## config.mk

```make
export PLATFORM = asap7
export DESIGN_NAME = muldiv_hilo_flat
export DESIGN_NICKNAME = d
export VERILOG_FILES = /design/src/rtl/muldiv_hilo_if.sv /design/src/rtl/muldiv_hilo.sv /design/src/flat_wrapper.sv
export SDC_FILE = /design/constraint.sdc
export NUM_CORES = 2
export LEC_CHECK = 0
export ABC_AREA = 0
export BUFFER_PORTS_ARGS = -buffer_cell BUFx2_ASAP7_75t_R
export CAP_MARGIN = 20
export CELL_PAD_IN_SITES_DETAIL_PLACEMENT = 1
export CELL_PAD_IN_SITES_GLOBAL_PLACEMENT = 2
export CORE_AREA = 3 3 47.3 51.9
export CORNER = WC
export DETAILED_ROUTE_END_ITERATION = 7
export DIE_AREA = 0 0 50.3 54.9
export PLACE_DENSITY = 0.83
export SYNTH_ARGS = -nofsm -noshare
export SYNTH_HDL_FRONTEND = slang
export SYNTH_SLANG_ARGS = --single-unit
```

## constraint.sdc

```tcl
# times in ps, capacitances in fF
create_clock -name clk -period 2030 [get_ports clk]
set_input_delay 304.5 -clock clk [delete_from_list [all_inputs] [get_ports clk]]
set_output_delay 304.5 -clock clk [all_outputs]
set_load 2 [all_outputs]
```

## src/rtl/muldiv_hilo_if.sv

```systemverilog
// Request/result bundle between the execute stage and the HI/LO arithmetic unit.
// The master drives op requests; the slave returns handshake, status and HI/LO.
interface muldiv_hilo_if #(
  parameter int unsigned WIDTH = 32
);
  logic             start;
  logic [2:0]       op;
  logic [WIDTH-1:0] a;
  logic [WIDTH-1:0] b;
  logic             ready;
  logic             busy;
  logic             done;
  logic             div_by_zero;
  logic [WIDTH-1:0] hi;
  logic [WIDTH-1:0] lo;

  modport master (
    output start, op, a, b,
    input  ready, busy, done, div_by_zero, hi, lo
  );

  modport slave (
    input  start, op, a, b,
    output ready, busy, done, div_by_zero, hi, lo
  );
endinterface

```

## src/rtl/muldiv_hilo.sv

```systemverilog
// HI/LO arithmetic unit: pipelined MULT/MULTU, iterative restoring DIV/DIVU,
// MTHI/MTLO, and the HI/LO architectural registers.
module muldiv_hilo #(
  parameter int unsigned WIDTH      = 32,
  parameter int unsigned MUL_STAGES = 3
) (
  input  logic          clk,
  input  logic          rst,
  muldiv_hilo_if.slave  bus
);

  localparam int unsigned CW = $clog2(WIDTH + 1);

  typedef enum logic [1:0] {
    S_IDLE,
    S_DIV,
    S_FIX
  } state_t;

  typedef enum logic [2:0] {
    OP_MULTU = 3'b000,
    OP_MULT  = 3'b001,
    OP_DIVU  = 3'b010,
    OP_DIV   = 3'b011,
    OP_MTHI  = 3'b100,
    OP_MTLO  = 3'b101
  } op_t;

  state_t state, state_next;

  logic [MUL_STAGES-1:0]  mul_vld;
  logic [2*WIDTH-1:0]     mul_pipe [MUL_STAGES];
  logic [2*WIDTH-1:0]     a_ext, b_ext, mul_prod;
  logic                   mul_busy, mul_retire;

  logic                   ready, accept;
  logic                   is_mul, is_div, is_mthi, is_mtlo;
  logic                   a_neg, b_neg, b_zero;
  logic [WIDTH-1:0]       a_mag, b_mag;

  logic [WIDTH-1:0]       div_quo, div_dsr;
  logic [WIDTH:0]         div_rem;
  logic [CW-1:0]          div_cnt;
  logic                   div_neg_q, div_neg_r, div_dz;
  logic [WIDTH:0]         div_shift;
  logic [WIDTH+1:0]       div_diff;
  logic [WIDTH-1:0]       q_res, r_res;

  logic [WIDTH-1:0]       hi_q, lo_q;
  logic                   done_q, dbz_q;

  assign mul_busy   = |mul_vld;
  assign mul_retire = mul_vld[MUL_STAGES-1];

  always_comb begin
    ready = 1'b1;
    case (bus.op)
      OP_MULTU, OP_MULT:                ready = (state == S_IDLE);
      OP_DIVU, OP_DIV, OP_MTHI, OP_MTLO: ready = (state == S_IDLE) & ~mul_busy;
      default:                          ready = 1'b1;
    endcase
  end

  assign accept  = bus.start & ready;
  assign is_mul  = accept & ((bus.op == OP_MULTU) | (bus.op == OP_MULT));
  assign is_div  = accept & ((bus.op == OP_DIVU)  | (bus.op == OP_DIV));
  assign is_mthi = accept & (bus.op == OP_MTHI);
  assign is_mtlo = accept & (bus.op == OP_MTLO);

  // op[0] selects the signed flavour for both MULT and DIV.
  assign a_neg  = bus.op[0] & bus.a[WIDTH-1];
  assign b_neg  = bus.op[0] & bus.b[WIDTH-1];
  assign b_zero = (bus.b == '0);
  assign a_mag  = a_neg ? (~bus.a + 1'b1) : bus.a;
  assign b_mag  = b_neg ? (~bus.b + 1'b1) : bus.b;

  assign a_ext    = {{WIDTH{a_neg}}, bus.a};
  assign b_ext    = {{WIDTH{b_neg}}, bus.b};
  assign mul_prod = a_ext * b_ext;

  always_ff @(posedge clk or negedge rst) begin
    if (!rst) begin
      mul_vld <= '0;
    end else begin
      mul_vld[0] <= is_mul;
      for (int unsigned i = 1; i < MUL_STAGES; i++)
        mul_vld[i] <= mul_vld[i-1];
    end
  end

  always_ff @(posedge clk) begin
    mul_pipe[0] <= mul_prod;
    for (int unsigned i = 1; i < MUL_STAGES; i++)
      mul_pipe[i] <= mul_pipe[i-1];
  end

  always_ff @(posedge clk or negedge rst) begin
    if (!rst) state <= S_IDLE;
    else      state <= state_next;
  end

  always_comb begin
    state_next = state;
    case (state)
      S_IDLE: if (is_div) state_next = b_zero ? S_FIX : S_DIV;
      S_DIV:  if (div_cnt == CW'(WIDTH - 1)) state_next = S_FIX;
      S_FIX:  state_next = S_IDLE;
      default: state_next = S_IDLE;
    endcase
  end

  // Restoring step: shift in the next dividend bit, subtract, keep if no borrow.
  assign div_shift = {div_rem[WIDTH-1:0], div_quo[WIDTH-1]};
  assign div_diff  = {1'b0, div_shift} - {2'b00, div_dsr};

  always_ff @(posedge clk or negedge rst) begin
    if (!rst) begin
      div_quo   <= '0;
      div_rem   <= '0;
      div_dsr   <= '0;
      div_cnt   <= '0;
      div_neg_q <= 1'b0;
      div_neg_r <= 1'b0;
      div_dz    <= 1'b0;
    end else if (is_div) begin
      // On divide-by-zero the quotient register just carries the raw dividend to HI.
      div_quo   <= b_zero ? bus.a : a_mag;
      div_rem   <= '0;
      div_dsr   <= b_mag;
      div_cnt   <= '0;
      div_neg_q <= a_neg ^ b_neg;
      div_neg_r <= a_neg;
      div_dz    <= b_zero;
    end else if (state == S_DIV) begin
      div_cnt <= div_cnt + CW'(1);
      div_quo <= {div_quo[WIDTH-2:0], ~div_diff[WIDTH+1]};
      div_rem <= div_diff[WIDTH+1] ? div_shift : div_diff[WIDTH:0];
    end
  end

  assign q_res = div_neg_q ? (~div_quo + 1'b1) : div_quo;
  assign r_res = div_neg_r ? (~div_rem[WIDTH-1:0] + 1'b1) : div_rem[WIDTH-1:0];

  always_ff @(posedge clk or negedge rst) begin
    if (!rst) begin
      hi_q   <= '0;
      lo_q   <= '0;
      done_q <= 1'b0;
      dbz_q  <= 1'b0;
    end else begin
      done_q <= 1'b0;
      dbz_q  <= 1'b0;
      if (mul_retire) begin
        {hi_q, lo_q} <= mul_pipe[MUL_STAGES-1];
        done_q       <= 1'b1;
      end
      if (state == S_FIX) begin
        done_q <= 1'b1;
        dbz_q  <= div_dz;
        if (div_dz) begin
          hi_q <= div_quo;
          lo_q <= '1;
        end else begin
          hi_q <= r_res;
          lo_q <= q_res;
        end
      end
      if (is_mthi) hi_q <= bus.a;
      if (is_mtlo) lo_q <= bus.a;
    end
  end

  assign bus.ready       = ready;
  assign bus.busy        = (state != S_IDLE) | mul_busy;
  assign bus.done        = done_q;
  assign bus.div_by_zero = dbz_q;
  assign bus.hi          = hi_q;
  assign bus.lo          = lo_q;

endmodule
```

## src/flat_wrapper.sv

```systemverilog
// flat-port wrapper written by rule: the top's interface ports become plain ports
module muldiv_hilo_flat 
#(
  parameter int unsigned WIDTH      = 32,
  parameter int unsigned MUL_STAGES = 3
)
  (clk, rst, bus_start, bus_op, bus_a, bus_b, bus_ready, bus_busy, bus_done, bus_div_by_zero, bus_hi, bus_lo);
  muldiv_hilo_if #(.WIDTH(WIDTH)) bus_i ();
  input  logic clk;
  input  logic rst;
  input wire logic [$bits(bus_i.start)-1:0] bus_start;
  input wire logic [$bits(bus_i.op)-1:0] bus_op;
  input wire logic [$bits(bus_i.a)-1:0] bus_a;
  input wire logic [$bits(bus_i.b)-1:0] bus_b;
  output wire logic [$bits(bus_i.ready)-1:0] bus_ready;
  output wire logic [$bits(bus_i.busy)-1:0] bus_busy;
  output wire logic [$bits(bus_i.done)-1:0] bus_done;
  output wire logic [$bits(bus_i.div_by_zero)-1:0] bus_div_by_zero;
  output wire logic [$bits(bus_i.hi)-1:0] bus_hi;
  output wire logic [$bits(bus_i.lo)-1:0] bus_lo;
  assign bus_i.start = bus_start;
  assign bus_i.op = bus_op;
  assign bus_i.a = bus_a;
  assign bus_i.b = bus_b;
  assign bus_ready = bus_i.ready;
  assign bus_busy = bus_i.busy;
  assign bus_done = bus_i.done;
  assign bus_div_by_zero = bus_i.div_by_zero;
  assign bus_hi = bus_i.hi;
  assign bus_lo = bus_i.lo;
  muldiv_hilo #(.WIDTH(WIDTH), .MUL_STAGES(MUL_STAGES)) u_core (.clk(clk), .rst(rst), .bus(bus_i));
endmodule
```

==> impl_metrics.ini <==
[clocking]
cts_setup_buffers = 0
cts_resized = 0
cts_tree = done
cts.sinks = 368
clk_pin_slew_worst_paths_ps = 29
clock_path_buffers = 3
clock_latency_ps = 114
htreeDepth = 1
cts-root-buf = BUFx16f
cts_made_buffers = 20
hold_buffers = 0

[synthesis]
syn_inst = 7278
ys_seq_area_share_pct = 15.1
netlist.area_leader.share_pct = 26.3
avgSynthCellArea_um2 = 0.112
yosys-top-cells-area = FAx1, AND2x2, INVx1
synth_flop_cell = DFFHQNx1
ys.warnings.count = 2
synth_area_um2 = 813
yosysTopAreaCell = FAx1
synth_seq_cells = 368
synthArstFlopShare_pct = 47.8
ys_types = 41

[floorplan]
core.rowCount = 180
ioPinCount = 138
initial_utilization_pct = 37.8
die_y_um = 54.9
die_area_mm2 = 0.00276
core_mm2 = 0.00215
die_w_um = 50.3

[placed_design]
routabilityCongestion = 0.612
dpl_cell_area_um2 = 827
dp_slack_ps = 77.6
post-dp-hpwl_um = 19400
place.port_buffers = 137

[route]
wl_um = 23200
routedWlPerCell_um = 2.97
vias = 56200
drtIter0Drc = 1342
vias_per_cell = 7.19
firstDrtPassIters = 4
drc = 0
drtAntennaViolNets = 0

[timing]
setup_tns_ps = 0
finalCriticalPeriod_ps = 1832
rsz0062_at_grt = false
worst_slack_ps = 198
hold_violations = 0
worstMarginPinSlew_ps = 274
whs_ps = 52.8
setup_violations = 0
skew_ps = 12.0
drv_slew = 0
slew_headroom_pct = 14.4
finalCritPeriodShare_pct = 90.2
fmax_mhz = 546

[run]
cap_violations = 0

[grt]
overflow = 0
grt_pass1_wl_um = 34200
grt_pass1_vias = 55500
grt_max_degree = 87
grt_usage_pct = 9.99

[critical_path]
required_ps = 2118
cp-start-kind = input port
rr_endpoint = u_core.div_rem[29]$_DFFE_PN0P_
r2r_cells = 17
r2r_slack_ps = 989
cp_max_fo = 17
arrival_ps = 1920
r2r_start = u_core.div_rem[0]$_DFFE_PN0P_
cp_slowest_cell = FAx1
setup.worst_path.end_class = register
cp_common_cell = FAx1
max_stage_delay_ps = 184
critPathKind = in2reg

[min_path]
worstHoldPathCells = 1
min_to = u_core.mul_pipe[0][166]$_DFF_P_
hold_start = u_core.mul_pipe[0][102]$_DFF_P_
hold_class = reg2reg

[cells_and_area]
finalInstanceArea_um2 = 838
diodes = 0
drive_gt1_share_pct = 33.7
fillers = 13700
layout.nets = 8465
syn2layout_area_growth_pct = 3.08

[outcome]
status = complete, no violations
synth_stat cells (all sizes together), types with 18 or more instances:
| cell | count |
|---|---|
| INV | 2176 |
| AND2 | 1101 |
| FA | 1046 |
| BUF | 431 |
| XNOR2 | 391 |
| NAND2 | 232 |
| DFFHQN | 192 |
| AO21 | 190 |
| DFFASRHQN | 176 |
| OA21 | 169 |
| XOR2 | 167 |
| MAJ | 148 |
| NOR2 | 136 |
| OR3 | 131 |
| AND3 | 114 |
| OR2 | 91 |
| OAI21 | 79 |
| OA211 | 74 |
| OAI22 | 38 |
| AO32 | 36 |
| AND4 | 27 |
| AOI21 | 24 |
| AOI211 | 23 |
| AO221 | 20 |
| OR4 | 18 |
final cells by class:
class	instances	area [µm²]	share of cell area, %
multi-input cells	4302	564	67.3
flip-flops and latches	368	123	14.6
inverters	2176	95.2	11.4
repair buffers	305	24.4	2.91
well taps	451	13.2	1.57
clock buffers	25	9.64	1.15
tie cells	176	7.70	0.918
clock inverters	11	1.63	0.195
registers in the layout, summed over array words and instances (netlist names), 2 cells and up:
register / cells
u_core.div_dsr: 32
u_core.mul_pipe: 192
u_core.mul_vld: 3
u_core.div_cnt: 6
u_core.bus.lo: 32
u_core.div_quo: 32
u_core.bus.hi: 32
u_core.div_rem: 32
u_core.state: 2
logic make-up after synthesis:
| kind of cell | after synthesis | share of synthesized area [%] |
|---|---|---|
| buffers and inverters | 2607 | 15.6 |
| other | 1 | 0.00538 |
| xor gates and xnor gates | 558 | 11.0 |
| DFF | 368 | 15.1 |
| AOI/OAI and AO/OA | 688 | 9.48 |
| adders and majority gates | 1194 | 28.6 |
| and+or+nand+nor | 1862 | 20.2 |
worst max-delay path by stage:
stage,from,to,cells past startpoint
floorplan,bus_op[0],u_core.mul_pipe[0][61]$_DFF_P_,27
global placement,bus_a[15],u_core.mul_pipe[0][56]$_DFF_P_,29
detailed placement,bus_a[15],u_core.mul_pipe[0][56]$_DFF_P_,29
CTS,bus_a[15],u_core.mul_pipe[0][56]$_DFF_P_,29
global route,bus_a[31],u_core.mul_pipe[0][56]$_DFF_P_,27
finish,bus_b[1],u_core.mul_pipe[0][56]$_DFF_P_,29
layer usage:
layer  GRT usage [%]  up-vias  wire length (µm)
M7                 0        -                 0
M6                 0        2                 0
M5              1.57        4               584
M4              1.60      224              2170
M3              22.7     3083             12400
M2              22.1    34300              8000
M1                 -    18600                 -
through the flow:
step / utilization, % / std cells
floorplan: - / 7453
CTS: 39.0 / 7814
detailed placement: 38.5 / 7778
finish: 39.0 / 7814
global placement: 38.5 / 7778
global route: 39.0 / 7814
worst max-delay path: cells and delay by family:
kind / cells / cell delay (ps)
adder cells (fa/ha/maj): 8 / 688
buffers and inverters: 9 / 341
AO/OA/AOI/OAI: 7 / 314
XOR/XNOR: 2 / 125
AND/OR/NAND/NOR: 3 / 120
cell usage in the layout, fill, tap and decap left out, types with 27 or more instances in the layout:
cell         netlist  routed
MAJx2            148     148
OA211x2           74      74
AND3x1           114     114
BUFx2            427     249
OA21x2           169     169
DFFHQNx1         192     192
XNOR2x2          366     366
DFFASRHQNx1      176     176
AND4x1            27      27
OAI22x1           38      38
OAI21x1           79      79
OR3x1            131     131
OR2x2             91      91
XOR2x2           167     167
INVx1           2176    2172
FAx1            1046    1046
AO21x1           190     190
AND2x2          1101    1101
TIEHIx1            1     176
NAND2x1          232     232
NOR2x1           136     136
AO32x1            36      36
Power is not shown: default switching activity piles up to over one toggle a cycle in this logic, so the estimate is an artifact.
